### src/rtl/mdio_pkg.sv
// Shared MDIO definitions: frame constants, field widths, error codes and
// the frame-parser state encoding, reusable by controller/peripheral blocks.
package mdio_pkg;

  localparam logic [1:0] OP_WRITE = 2'b01;
  localparam logic [1:0] OP_READ  = 2'b10;
  localparam logic [1:0] ST       = 2'b01;

  localparam int PHYAD_W = 5;
  localparam int REGAD_W = 5;
  localparam int DATA_W  = 16;

  localparam logic [1:0] ERR_NONE = 2'd0;
  localparam logic [1:0] ERR_ST   = 2'd1;
  localparam logic [1:0] ERR_OP   = 2'd2;
  localparam logic [1:0] ERR_TA   = 2'd3;

  typedef enum logic [2:0] {
    S_IDLE  = 3'd0,
    S_ST    = 3'd1,
    S_OP    = 3'd2,
    S_PHYAD = 3'd3,
    S_REGAD = 3'd4,
    S_TA    = 3'd5,
    S_DATA  = 3'd6
  } mdio_state_e;

  // Only the two clause-22 opcodes describe a real transaction.
  function automatic logic op_is_valid(input logic [1:0] op);
    return (op == OP_WRITE) || (op == OP_READ);
  endfunction

endpackage

### src/rtl/mdc_edge_detect.sv
// Registers MDC once and flags the CLK cycle in which MDC has just risen.
module mdc_edge_detect (
  input  logic i_clk,
  input  logic i_reset,
  input  logic i_mdc,
  output logic o_rise
);

  logic r_mdc;

  // Previous-cycle copy of MDC for rising-edge detection.
  always_ff @(posedge i_clk) begin
    if (i_reset) r_mdc <= 1'b0;
    else         r_mdc <= i_mdc;
  end

  assign o_rise = i_mdc & ~r_mdc;

endmodule

### src/rtl/mdio_frame_monitor.sv
// Passive MDIO clause-22 frame monitor: watches MDC/MDIO, reports complete
// frames with their fields, protocol errors, and a running valid-frame count.
module mdio_frame_monitor
  import mdio_pkg::*;
#(
  parameter int MIN_PREAMBLE = 32,
  parameter int CNT_W        = 8
) (
  input  logic                 i_clk,
  input  logic                 i_reset,
  input  logic                 i_mdc,
  input  logic                 i_mdio_oe,
  input  logic                 i_mdio_out,
  input  logic                 i_mdio_in,
  output logic                 o_frame_valid,
  output logic                 o_frame_wr,
  output logic [PHYAD_W-1:0]   o_frame_phyad,
  output logic [REGAD_W-1:0]   o_frame_regad,
  output logic [DATA_W-1:0]    o_frame_data,
  output logic                 o_frame_err,
  output logic [1:0]           o_err_code,
  output logic [CNT_W-1:0]     o_frame_cnt
);

  localparam int                PRE_W   = $clog2(MIN_PREAMBLE + 1);
  localparam logic [PRE_W-1:0] PRE_MAX = PRE_W'(MIN_PREAMBLE);

  logic               w_sample;
  logic               w_line;
  logic               w_ta_ok;

  mdio_state_e        r_state;
  logic [PRE_W-1:0]   r_pre_cnt;
  logic [3:0]         r_bit_cnt;
  logic               r_op_hi;
  logic               r_wr;
  logic               r_ta_bad;
  logic [PHYAD_W-1:0] r_phyad;
  logic [REGAD_W-1:0] r_regad;
  logic [DATA_W-1:0]  r_data;

  mdc_edge_detect u_mdc_edge (
    .i_clk   (i_clk),
    .i_reset (i_reset),
    .i_mdc   (i_mdc),
    .o_rise  (w_sample)
  );

  // Whoever currently owns the wire determines the observed bit.
  assign w_line = i_mdio_oe ? i_mdio_out : i_mdio_in;

  // Write TA: controller drives 1,0. Read TA: peripheral owns both bits,
  // first value is don't-care (line is turning around), second must be 0.
  assign w_ta_ok = r_wr ? (i_mdio_oe && (w_line == (r_bit_cnt == 4'd0)))
                        : (!i_mdio_oe && ((r_bit_cnt == 4'd0) || !w_line));

  // Frame parser FSM with registered result and error outputs.
  always_ff @(posedge i_clk) begin
    if (i_reset) begin
      r_state       <= S_IDLE;
      r_pre_cnt     <= '0;
      r_bit_cnt     <= '0;
      r_op_hi       <= 1'b0;
      r_wr          <= 1'b0;
      r_ta_bad      <= 1'b0;
      r_phyad       <= '0;
      r_regad       <= '0;
      r_data        <= '0;
      o_frame_valid <= 1'b0;
      o_frame_wr    <= 1'b0;
      o_frame_phyad <= '0;
      o_frame_regad <= '0;
      o_frame_data  <= '0;
      o_frame_err   <= 1'b0;
      o_err_code    <= ERR_NONE;
      o_frame_cnt   <= '0;
    end else begin
      o_frame_valid <= 1'b0;
      o_frame_err   <= 1'b0;
      if (w_sample) begin
        unique case (r_state)
          S_IDLE: begin
            // Count is saturating, so reaching PRE_MAX means ">= MIN_PREAMBLE".
            // A short preamble ending in 0 is just line noise: restart quietly.
            if (w_line) begin
              if (r_pre_cnt != PRE_MAX) r_pre_cnt <= r_pre_cnt + PRE_W'(1);
            end else begin
              r_pre_cnt <= '0;
              if (r_pre_cnt == PRE_MAX) r_state <= S_ST;
            end
          end
          S_ST: begin
            if (w_line == ST[0]) begin
              r_state   <= S_OP;
              r_bit_cnt <= '0;
            end else begin
              o_frame_err <= 1'b1;
              o_err_code  <= ERR_ST;
              r_state     <= S_IDLE;
              r_pre_cnt   <= '0;
            end
          end
          S_OP: begin
            if (r_bit_cnt == 4'd0) begin
              r_op_hi   <= w_line;
              r_bit_cnt <= 4'd1;
            end else if (op_is_valid({r_op_hi, w_line})) begin
              r_wr      <= ({r_op_hi, w_line} == OP_WRITE);
              r_state   <= S_PHYAD;
              r_bit_cnt <= '0;
            end else begin
              o_frame_err <= 1'b1;
              o_err_code  <= ERR_OP;
              r_state     <= S_IDLE;
              r_pre_cnt   <= '0;
            end
          end
          S_PHYAD: begin
            r_phyad <= {r_phyad[PHYAD_W-2:0], w_line};
            if (r_bit_cnt == 4'(PHYAD_W - 1)) begin
              r_state   <= S_REGAD;
              r_bit_cnt <= '0;
            end else begin
              r_bit_cnt <= r_bit_cnt + 4'd1;
            end
          end
          S_REGAD: begin
            r_regad <= {r_regad[REGAD_W-2:0], w_line};
            if (r_bit_cnt == 4'(REGAD_W - 1)) begin
              r_state   <= S_TA;
              r_bit_cnt <= '0;
            end else begin
              r_bit_cnt <= r_bit_cnt + 4'd1;
            end
          end
          S_TA: begin
            // Both TA bits are always taken; the verdict is given after the second.
            if (r_bit_cnt == 4'd0) begin
              r_ta_bad  <= !w_ta_ok;
              r_bit_cnt <= 4'd1;
            end else if (r_ta_bad || !w_ta_ok) begin
              o_frame_err <= 1'b1;
              o_err_code  <= ERR_TA;
              r_state     <= S_IDLE;
              r_pre_cnt   <= '0;
            end else begin
              r_state   <= S_DATA;
              r_bit_cnt <= '0;
            end
          end
          S_DATA: begin
            r_data <= {r_data[DATA_W-2:0], w_line};
            if (r_bit_cnt == 4'(DATA_W - 1)) begin
              o_frame_valid <= 1'b1;
              o_frame_wr    <= r_wr;
              o_frame_phyad <= r_phyad;
              o_frame_regad <= r_regad;
              o_frame_data  <= {r_data[DATA_W-2:0], w_line};
              o_frame_cnt   <= o_frame_cnt + CNT_W'(1);
              r_state       <= S_IDLE;
              r_pre_cnt     <= '0;
              r_bit_cnt     <= '0;
            end else begin
              r_bit_cnt <= r_bit_cnt + 4'd1;
            end
          end
          default: begin
            r_state   <= S_IDLE;
            r_pre_cnt <= '0;
          end
        endcase
      end
    end
  end

endmodule

### config.mk
export PLATFORM = ihp-sg13g2
export DESIGN_NAME = mdio_frame_monitor
export DESIGN_NICKNAME = d
export VERILOG_FILES = /design/src/rtl/mdio_pkg.sv /design/src/rtl/mdc_edge_detect.sv /design/src/rtl/mdio_frame_monitor.sv
export SDC_FILE = /design/constraint.sdc
export NUM_CORES = 1
export LEC_CHECK = 0
export BUFFER_PORTS_ARGS = -buffer_cell sg13g2_buf_2
export CAP_MARGIN = 25
export CORE_ASPECT_RATIO = 0.6
export CORE_MARGIN = 24
export CORE_UTILIZATION = 50
export DETAILED_ROUTE_END_ITERATION = 7
export GPL_TIMING_DRIVEN = 1
export HOLD_SLACK_MARGIN = 0.03
export PLACE_DENSITY = 0.71
export RECOVER_POWER = 50
export REMOVE_ABC_BUFFERS = 1
export SYNTH_ARGS = -nofsm -noshare
export SYNTH_HDL_FRONTEND = slang
export SYNTH_SLANG_ARGS = --single-unit
### constraint.sdc
create_clock -name i_clk -period 3.1 [get_ports i_clk]
set_input_delay 0.155 -clock i_clk [delete_from_list [all_inputs] [get_ports i_clk]]
set_output_delay 0.155 -clock i_clk [all_outputs]
set_load 0.03 [all_outputs]
==> results.json, run 1 <==
{
  "grt_pass1_wl_um": 22800,
  "criticalPathCategory": "flip-flop to flip-flop",
  "hold_viol": 0,
  "drt-initial-drc-count": 270,
  "clock.fmax_ghz": 0.500,
  "regArea_sq_um": 3970,
  "cts_tree": "done",
  "synthFlopType": "dfrbpq_1",
  "grt_usage_pct": 6.73,
  "synth_area_leader_cell": "dfrbpq_1",
  "drv_fanout": 1,
  "nNetsFinal": 622,
  "grt_use_metal4_pct": 0.0619,
  "core_sq_um": 14300,
  "wl_per_cell_um": 22.3,
  "dp_worst_setup_slack_ps": 1330,
  "num_vias": 3543,
  "cts_sinks": 81,
  "netlist_top_cells_count": "nand2_1 (109), dfrbpq_1 (81), a21oi_1 (68)",
  "whs_path_depth": 4,
  "finalSetupTns_ps": 0,
  "htreeDepth": 4,
  "overflow": 0,
  "r2r_cells": 7,
  "worstPathMaxFanout": 8,
  "grtUsagemetal2_pct": 15.6,
  "p_per_area_nw_per_um2": 285,
  "multi_input_area_sq_um": 3140,
  "yosysSeqAreaShare_pct": 53.0,
  "gp_congestion": 0.503,
  "clkSlewWorstSetupHoldPaths_ps": 30,
  "fin_crit_ps": 2000,
  "yosys-top-cells-area": "dfrbpq_1 (53%), nand2_1 (11%), a21oi_1 (8.2%)",
  "start_util_pct": 52.2,
  "tightest_slew_ps": 652,
  "fill_cells": 736,
  "slew_headroom_pct": 74.0,
  "maxSlewViolCount": 0,
  "setup_ws_ps": 1100,
  "nWellTaps": 0,
  "antenna_found_initial": 0,
  "ir_drop_v": 0.00740,
  "die_x_um": 206,
  "clkLatencyLatePin_ps": 300,
  "synthesis.area_sq_um": 7480,
  "end_kind": "flip-flop",
  "synth_cell_types": 31,
  "min_period_over_period_pct": 64.6,
  "num_antenna_cells": 0,
  "dp_hpwl_um": 10700,
  "outcome": "finished with violations",
  "cts_buffers": 17,
  "die_area_sq_um": 29400,
  "drive_above_1_share_pct": 3.66,
  "vias_per_cell": 5.63,
  "rsz0062_at_grt": "false",
  "yosysMostFrequentCell": "nand2_1",
  "gr-max-usage-layer": "Metal2",
  "final_util_pct": 64.0,
  "grt_max_degree": 17,
  "totalWireLength_um": 14100,
  "ios": 45,
  "crit_path_start_kind": "flip-flop",
  "clk_path_buf_depth": 2,
  "violations": "fanout limit",
  "grt_use_metal3_pct": 11.7,
  "finClkSkew_ps": 7.95,
  "first_global_vias": 3688,
  "ant_nets": 0,
  "syn_area_per_cell_sq_um": 15.7,
  "hp-class": "input pin to flip-flop",
  "synth_top_area_share_pct": 53.0,
  "syn_inst": 478,
  "required_ps": 3260,
  "maxCapViolCount": 0,
  "hold_ws_ps": 269,
  "arrival_ps": 2160,
  "root_buffer": "buf_8",
  "setup_viol": 0,
  "p_leak_uw": 0.364,
  "area_growth_pct": 22.6,
  "dpl-instance-area_sq_um": 8400,
  "ys_ff_latch": 81,
  "port_buffers": 44,
  "fin_area_sq_um": 9180,
  "drc": 0,
  "rows": 24,
  "synth_warnings": 1,
  "first_pass_iters": 4,
  "fp.dieH_um": 143
}
==> final cells by class <==
class                      instances  share of cell area (%)
clock buffer                      17                    8.17
sequential                        81                    43.2
multi-input combinational        346                    34.2
timing repair buffer              78                    6.43
clock inverter                    15                   0.890
inverter                          11                   0.653
tie                               81                    6.41
==> worst max-delay path, stage by stage, from the launching register on <==
cell      delay (ps)
dfrbpq_1         270
nand4_1          200
nor4_1           580
buf_1            250
buf_1            180
buf_1            210
nand2_1          100
a21oi_1           80
==> kinds of logic after synthesis <==
kind of cell	Yosys count	share of synthesized area (%)
compound gates	111	14.3
xor+xnor	9	1.75
buf+inv	50	4.78
flops	81	53.0
mux	5	1.21
other cells	1	0.0970
simple gates	221	24.8
==> per-stage QoR <==
stage / power [uW] / cells
after floorplan: 1460 / 519
after global placement: 1480 / 595
after detailed placement: 1480 / 595
after CTS: 2630 / 628
after global routing: 2690 / 629
final: 2610 / 629
==> registers in the layout, summed over array words and instances, names as in the netlist, 4 cells and up <==
| signal | cells |
|---|---|
| o_frame_data | 16 |
| r_data | 15 |
| o_frame_cnt | 8 |
| r_pre_cnt | 6 |
| o_frame_phyad | 5 |
| o_frame_regad | 5 |
| r_phyad | 5 |
| r_regad | 5 |
| r_bit_cnt | 4 |
==> report_power, final <==
| part | internal [uW] | switching [uW] |
|---|---|---|
| logic | 14.4 | 39.4 |
| registers | 1420 | 2.12 |
| clock network | 786 | 355 |
| total | 2220 | 396 |
==> path summary, 6_finish.rpt <==
kind | startpoint | to | slack, ps
max | r_bit_cnt[2]$_SDFFE_PP0P_ | o_frame_wr$_SDFFE_PP0P_ | 1100
min reg2reg | o_frame_data[7]$_SDFFE_PP0P_ | o_frame_data[7]$_SDFFE_PP0P_ | 290
max reg2reg | r_bit_cnt[2]$_SDFFE_PP0P_ | o_frame_wr$_SDFFE_PP0P_ | 1100
min | i_mdio_in | o_frame_data[0]$_SDFFE_PP0P_ | 270
==> per-layer routing <==
layer / wire length [um] / vias to the layer above
Metal5: 0 / -
Metal4: 360 / 0
Metal3: 6830 / 77
Metal2: 6870 / 1589
Metal1: - / 1877
==> cell usage in the layout, fill, tap and decap left out, types with 7 or more instances in the layout <==
cell	netlist	final
buf_1	31	73
nor2_1	27	27
dfrbpq_1	81	81
nor4_1	6	7
nor2b_1	13	13
a21o_1	12	12
nand2b_1	8	8
inv_1	11	26
nor3_1	11	11
buf_16	0	16
tiehi	1	81
nand3_1	13	13
o21ai_1	25	25
nand2_1	109	109
and2_1	10	10
a21oi_1	68	68
==> timing repair <==
item,CTS,global route
hold buffers,1,1
gates resized for setup,0,0
endpoints found under the hold margin,1,1
setup buffers,0,0
(Power assumes the default switching activity.)
==> inputs of run 2 (changes only) <==
--- a/config.mk
+++ b/config.mk
@@ -5,6 +5,7 @@
 export SDC_FILE = /design/constraint.sdc
 export NUM_CORES = 1
 export LEC_CHECK = 0
+export ABC_AREA = 1
 export BUFFER_PORTS_ARGS = -buffer_cell sg13g2_buf_2
 export CAP_MARGIN = 25
 export CORE_ASPECT_RATIO = 0.6
@@ -13,7 +14,7 @@
 export DETAILED_ROUTE_END_ITERATION = 7
 export GPL_TIMING_DRIVEN = 1
 export HOLD_SLACK_MARGIN = 0.03
-export PLACE_DENSITY = 0.71
+export PLACE_DENSITY = 0.72
 export RECOVER_POWER = 50
 export REMOVE_ABC_BUFFERS = 1
 export SYNTH_ARGS = -nofsm -noshare
==> constraint.sdc (replaced) <==
create_clock -name i_clk -period 1.9 [get_ports i_clk]
set_input_delay 0.095 -clock i_clk [delete_from_list [all_inputs] [get_ports i_clk]]
set_output_delay 0.095 -clock i_clk [all_outputs]
set_load 0.03 [all_outputs]
==> results.json, run 2 <==
{
  "rows": 23,
  "power_uw": 4240,
  "first_global_vias": 3331,
  "synth_top_area_share_pct": 58.1,
  "htreeDepth": 4,
  "die_x_um": 199,
  "ant_nets": 0,
  "largestRegisters": "o_frame_data (16), r_data (15), o_frame_cnt (8)",
  "yosysMostFrequentCell": "dfrbpq_1",
  "cts_sinks": 81,
  "criticalPathCategory": "flip-flop to flip-flop",
  "crit_path_start_kind": "flip-flop",
  "overflow": 0,
  "vias_per_cell": 5.36,
  "clkLatencyLatePin_ps": 300,
  "synth_warnings": 1,
  "totalWireLength_um": 12100,
  "min_to": "r_ta_bad$_SDFFE_PP0P_",
  "largest_reg_flops": 16,
  "layout_common_cells": "dfrbpq_1 (81), tiehi (81), inv_1 (75), o21ai_1 (70), buf_1 (67)",
  "syn_area_per_cell_sq_um": 15.9,
  "root_buffer": "buf_8",
  "num_vias": 3206,
  "drc": 0,
  "core_sq_um": 13100,
  "p_per_area_nw_per_um2": 489,
  "grtUsagemetal2_pct": 13.6,
  "end_kind": "flip-flop",
  "synthesis.area_sq_um": 6820,
  "required_ps": 2080,
  "grt_pass1_wl_um": 19800,
  "grt_use_metal3_pct": 11.3,
  "ios": 45,
  "p_leak_uw": 0.317,
  "r2r_cells": 13,
  "hp-class": "input pin to flip-flop",
  "dp_worst_setup_slack_ps": 298,
  "clk_path_buf_depth": 2,
  "outcome": "finished with violations",
  "multi_input_area_sq_um": 2370,
  "clkSlewWorstSetupHoldPaths_ps": 30,
  "synth_area_leader_cell": "dfrbpq_1",
  "synthFlopType": "dfrbpq_1",
  "hold_viol": 0,
  "first_pass_iters": 4,
  "die_area_sq_um": 27500,
  "r2r-end": "o_frame_cnt[7]$_SDFFE_PP0P_",
  "clock.fmax_ghz": 0.599,
  "worstPathMaxFanout": 8,
  "port_buffers": 44,
  "rrSetupSlack_ps": 230,
  "nWellTaps": 0,
  "fp.dieH_um": 138,
  "grt_usage_pct": 6.17,
  "maxCapViolCount": 0,
  "dpl.cell_count": 564,
  "whs_path_depth": 5,
  "setup_ws_ps": 232,
  "worst_path_most_repeated_cell": "nand2_1",
  "regMostFlops": "o_frame_data",
  "cts_tree": "done",
  "synth_cell_types": 26,
  "maxSlewViolCount": 0,
  "start_util_pct": 52.1,
  "r2r_start": "r_state[1]$_SDFFE_PP0P_",
  "ir_drop_v": 0.00655,
  "yosys-top-cells-area": "dfrbpq_1 (58%), o21ai_1 (9.3%), a21oi_1 (7.0%)",
  "grt_max_degree": 17,
  "slew_headroom_pct": 87.0,
  "dp_hpwl_um": 9630,
  "crit_chain": "inv_1 -> nor2_2 -> nand2_1 -> nor2_2 -> nand2_2 -> nor4_2 -> nand2_1 -> nor2b_2 -> nand2_1 -> nor2b_2 -> nand2_1 -> nand2_1 -> nor2_1",
  "grt_use_metal4_pct": 0,
  "netlist_top_cells_count": "dfrbpq_1 (81), o21ai_1 (70), inv_1 (59)",
  "min_period_over_period_pct": 87.8,
  "wl_per_cell_um": 20.2,
  "drv_fanout": 1,
  "setup_viol": 0,
  "arrival_ps": 1850,
  "finClkSkew_ps": 11.0,
  "instances_no_fill": 598,
  "drt-initial-drc-count": 254,
  "yosysSeqAreaShare_pct": 58.1,
  "hold_start": "i_mdio_out",
  "num_antenna_cells": 0,
  "hold_ws_ps": 137,
  "antenna_found_initial": 0,
  "drive_above_1_share_pct": 5.35,
  "cts_buffers": 17,
  "syn_inst": 430,
  "fin_crit_ps": 1670,
  "gr-max-usage-layer": "Metal2",
  "slowest_stage": "dfrbpq_1",
  "rsz0062_at_grt": "false",
  "ys_ff_latch": 81,
  "tightest_slew_ps": 326,
  "regArea_sq_um": 3970,
  "fill_cells": 680,
  "area_growth_pct": 26.9,
  "nNetsFinal": 591,
  "cpPeakStageDelay_ps": 270,
  "violations": "fanout limit",
  "gp_congestion": 0.499
}
[run 2: cell count changes after synthesis, sizes merged, moves of 7 or more]
| cell | delta |
|---|---|
| a21o | -12 |
| a21oi | -16 |
| and2 | -9 |
| buf | -22 |
| inv | +51 |
| nand2 | -68 |
| nand3 | +13 |
| nor2 | +11 |
| nor3 | +8 |
| nor4 | -7 |
| o21ai | +45 |
[run 2: cells by family (layout without fill, tap and decap cells)]
| logic type | Yosys count | after routing | share of synthesized area (%) |
|---|---|---|---|
| flops | 81 | 81 | 58.1 |
| xor+xnor | 2 | 2 | 0.425 |
| buf+inv | 79 | 167 | 6.99 |
| compound gates | 125 | 125 | 16.7 |
| simple gates | 142 | 142 | 17.6 |
| other cells | 1 | 81 | 0.106 |
[run 2: cell type report]
cell class                      instances  share of cell area (%)
Inverter                               62                    3.98
Multi-Input combinational cell        269                    27.4
Tie cell                               81                    6.79
Clock inverter                         15                   0.943
Timing Repair Buffer                   73                    6.41
Sequential cell                        81                    45.8
Clock buffer                           17                    8.65
[run 2: timing repair]
item,in CTS,in global routing
hold buffers,2,0
gates resized for setup,0,0
endpoints found under the hold margin,7,0
setup buffers,0,0
[run 2: worst max path at each step]
stage                                        from                     endpoint  slack (ps)  cells past startpoint
final                     r_state[1]$_SDFFE_PP0P_  o_frame_cnt[7]$_SDFFE_PP0P_         230                     13
after global routing      r_state[1]$_SDFFE_PP0P_  o_frame_cnt[7]$_SDFFE_PP0P_          60                     13
after CTS                 r_state[1]$_SDFFE_PP0P_  o_frame_cnt[7]$_SDFFE_PP0P_         280                     13
after detailed placement  r_state[1]$_SDFFE_PP0P_  o_frame_cnt[7]$_SDFFE_PP0P_         300                     13
after global placement                  i_mdio_oe    r_pre_cnt[0]$_SDFFE_PP0P_         360                     10
after floorplan           r_state[1]$_SDFFE_PP0P_  o_frame_cnt[7]$_SDFFE_PP0P_         -90                     13
[run 2: per-stage QoR]
stage	TNS, ps	cell area (sq um)	utilization [%]
4_1_cts	0	8730	66.7
2_1_floorplan	-135	7270	-
3_3_place_gp	0	7870	60.1
5_1_grt	0	8660	66.1
3_5_place_dp	0	7870	60.1
6_report	0	8660	66.1
[run 2: worst max-delay path, delay by kind of cell (launching register included)]
family	cells	cell delay, ps
flops	1	270
simple gates	12	1170
buf+inv	1	120
[run 2: where the power goes]
part	switching (uW)	internal, uW
clock network	552	1280
logic	63.3	21.2
registers	2.84	2320
total	618	3620
[run 2: routing by layer]
metal   wire [um]  part of all wire [%]  vias up
Metal1          -                     -     1727
Metal2       5580                    46     1419
Metal3       6150                    51       57
Metal4        303                   2.5        3
Metal5         27                  0.22        -
==> inputs of run 3 (changes only) <==
--- a/config.mk
+++ b/config.mk
@@ -14,7 +14,7 @@
 export DETAILED_ROUTE_END_ITERATION = 7
 export GPL_TIMING_DRIVEN = 1
 export HOLD_SLACK_MARGIN = 0.03
-export PLACE_DENSITY = 0.72
+export PLACE_DENSITY = 0.7
 export RECOVER_POWER = 50
 export REMOVE_ABC_BUFFERS = 1
 export SYNTH_ARGS = -nofsm -noshare
==> constraint.sdc (replaced) <==
create_clock -name i_clk -period 2.1 [get_ports i_clk]
set_input_delay 0.105 -clock i_clk [delete_from_list [all_inputs] [get_ports i_clk]]
set_output_delay 0.105 -clock i_clk [all_outputs]
set_load 0.03 [all_outputs]
==> results.json, run 3 (same netlist as run 2, synthesis figures left out) <==
{
  "rows": 23,
  "num_antenna_cells": 0,
  "top_layer": "Metal5",
  "gp_congestion": 0.492,
  "clkLatencyLatePin_ps": 300,
  "instances_no_fill": 597,
  "min_period_over_period_pct": 84.9,
  "vias_per_cell": 5.37,
  "cp-startpoint": "i_mdc",
  "outcome": "finished with violations",
  "worstPathMaxFanout": 8,
  "fill_cells": 673,
  "hold_viol": 0,
  "fin_crit_ps": 1780,
  "cts_tree": "done",
  "regMostFlops": "o_frame_data",
  "hold_start": "i_mdio_out",
  "num_vias": 3206,
  "maxSlewViolCount": 0,
  "setup_ws_ps": 318,
  "slew_headroom_pct": 82.7,
  "ios": 45,
  "p_per_area_nw_per_um2": 445,
  "hp-class": "input pin to flip-flop",
  "endpoint": "o_frame_cnt[7]$_SDFFE_PP0P_",
  "first_global_vias": 3408,
  "nWellTaps": 0,
  "ant_nets": 0,
  "grt_usage_pct": 6.43,
  "totalWireLength_um": 12400,
  "largest_reg_flops": 16,
  "r2r-end": "r_pre_cnt[1]$_SDFFE_PP0P_",
  "criticalPathCategory": "input pin to flip-flop",
  "nNetsFinal": 590,
  "core_sq_um": 13100,
  "start_util_pct": 52.1,
  "first_pass_iters": 4,
  "dp_worst_setup_slack_ps": 426,
  "dpl.cell_count": 563,
  "finClkSkew_ps": 12.4,
  "drv_fanout": 1,
  "dp_hpwl_um": 9560,
  "clock.fmax_ghz": 0.561,
  "route.metal3.wl_um": 6160,
  "drive_above_1_share_pct": 5.19,
  "rrSetupSlack_ps": 340,
  "r2r_cells": 9,
  "wl_per_cell_um": 20.8,
  "clkSlewWorstSetupHoldPaths_ps": 30,
  "die_x_um": 199,
  "drc": 0,
  "ir_drop_v": 0.00747,
  "maxCapViolCount": 0,
  "rsz0062_at_grt": "false",
  "r2r_start": "r_bit_cnt[0]$_SDFFE_PP0P_",
  "regArea_sq_um": 3970,
  "crit_path_start_kind": "input pin",
  "fp.dieH_um": 138,
  "cts_sinks": 81,
  "largestRegisters": "o_frame_data (16), r_data (15), o_frame_cnt (8)",
  "layout_common_cells": "dfrbpq_1 (81), tiehi (81), inv_1 (74), o21ai_1 (70), buf_1 (65)",
  "route.metal4.wl_um": 190,
  "grt_pass1_wl_um": 20300,
  "end_kind": "flip-flop",
  "drt-initial-drc-count": 166,
  "cts_buffers": 17,
  "tightest_slew_ps": 433,
  "ctsResizeCount": 0,
  "violations": "fanout limit",
  "p_leak_uw": 0.319,
  "clk_path_buf_depth": 2,
  "antenna_found_initial": 0,
  "finalSetupTns_ps": 0,
  "die_area_sq_um": 27500,
  "area_growth_pct": 26.7,
  "wl_metal2_um": 6020,
  "htreeDepth": 4,
  "port_buffers": 44,
  "grt_max_degree": 17,
  "root_buffer": "buf_8",
  "setup_viol": 0,
  "overflow": 0,
  "multi_input_area_sq_um": 2360,
  "arrival_ps": 1960,
  "required_ps": 2280
}
run 3: how the worst min path moves through the flow:
stage / cells past startpoint / end / slack (ps)
6_report: 5 / r_ta_bad$_SDFFE_PP0P_ / 170
5_1_grt: 5 / r_ta_bad$_SDFFE_PP0P_ / 170
4_1_cts: 5 / r_ta_bad$_SDFFE_PP0P_ / 150
3_5_place_dp: 2 / o_frame_phyad[4]$_SDFFE_PP0P_ / 280
3_3_place_gp: 2 / o_frame_phyad[0]$_SDFFE_PP0P_ / 280
2_1_floorplan: 1 / o_err_code[0]$_SDFFE_PP0P_ / 160
run 3: through the flow:
stage | hold slack [ps] | area (sq um) | total power (uW) | utilization (%)
finish | 166 | 8640 | 3840 | 66.0
global route | 165 | 8640 | 3950 | 66.0
CTS | 147 | 8730 | 3870 | 66.6
detailed placement | 280 | 7860 | 2190 | 60.0
global placement | 278 | 7860 | 2190 | 60.0
floorplan | 158 | 7270 | 2170 | -
run 3: repair_timing:
action / CTS / global route
setup buffers: 0 / 0
endpoints found under the hold margin: 6 / 0
endpoints found under the setup margin: 0 / 0
hold buffers: 2 / 0
run 3: cell type report:
type | instances | area share [%]
sequential | 81 | 45.9
multi-input combinational | 269 | 27.3
clock buffer | 17 | 8.67
tie | 81 | 6.80
timing repair buffer | 72 | 6.36
inverter | 62 | 4.01
clock inverter | 15 | 0.945
run 3: routing by layer:
layer	up-vias	track usage [%]
Metal3	34	11.8
Metal5	-	0
Metal1	1736	-
Metal4	2	0.0160
Metal2	1434	14.1
run 3: report_power, final:
part	switching, uW	internal [uW]
sequential	2.52	2100
clock	508	1160
combinational	57.5	18.7
total	568	3270
run 3: critical path, cell delays in order:
cell	delay [ps]
dlygate4sd3_1	350
buf_2	70
inv_1	40
nor2_1	160
inv_1	180
nor2_1	120
nand2_1	120
buf_1	170
nor4_2	160
nand2_1	110
nor2b_2	80
nand2_1	90
nor2b_2	80
nand2_1	60
nand2_1	40
nor2_1	40
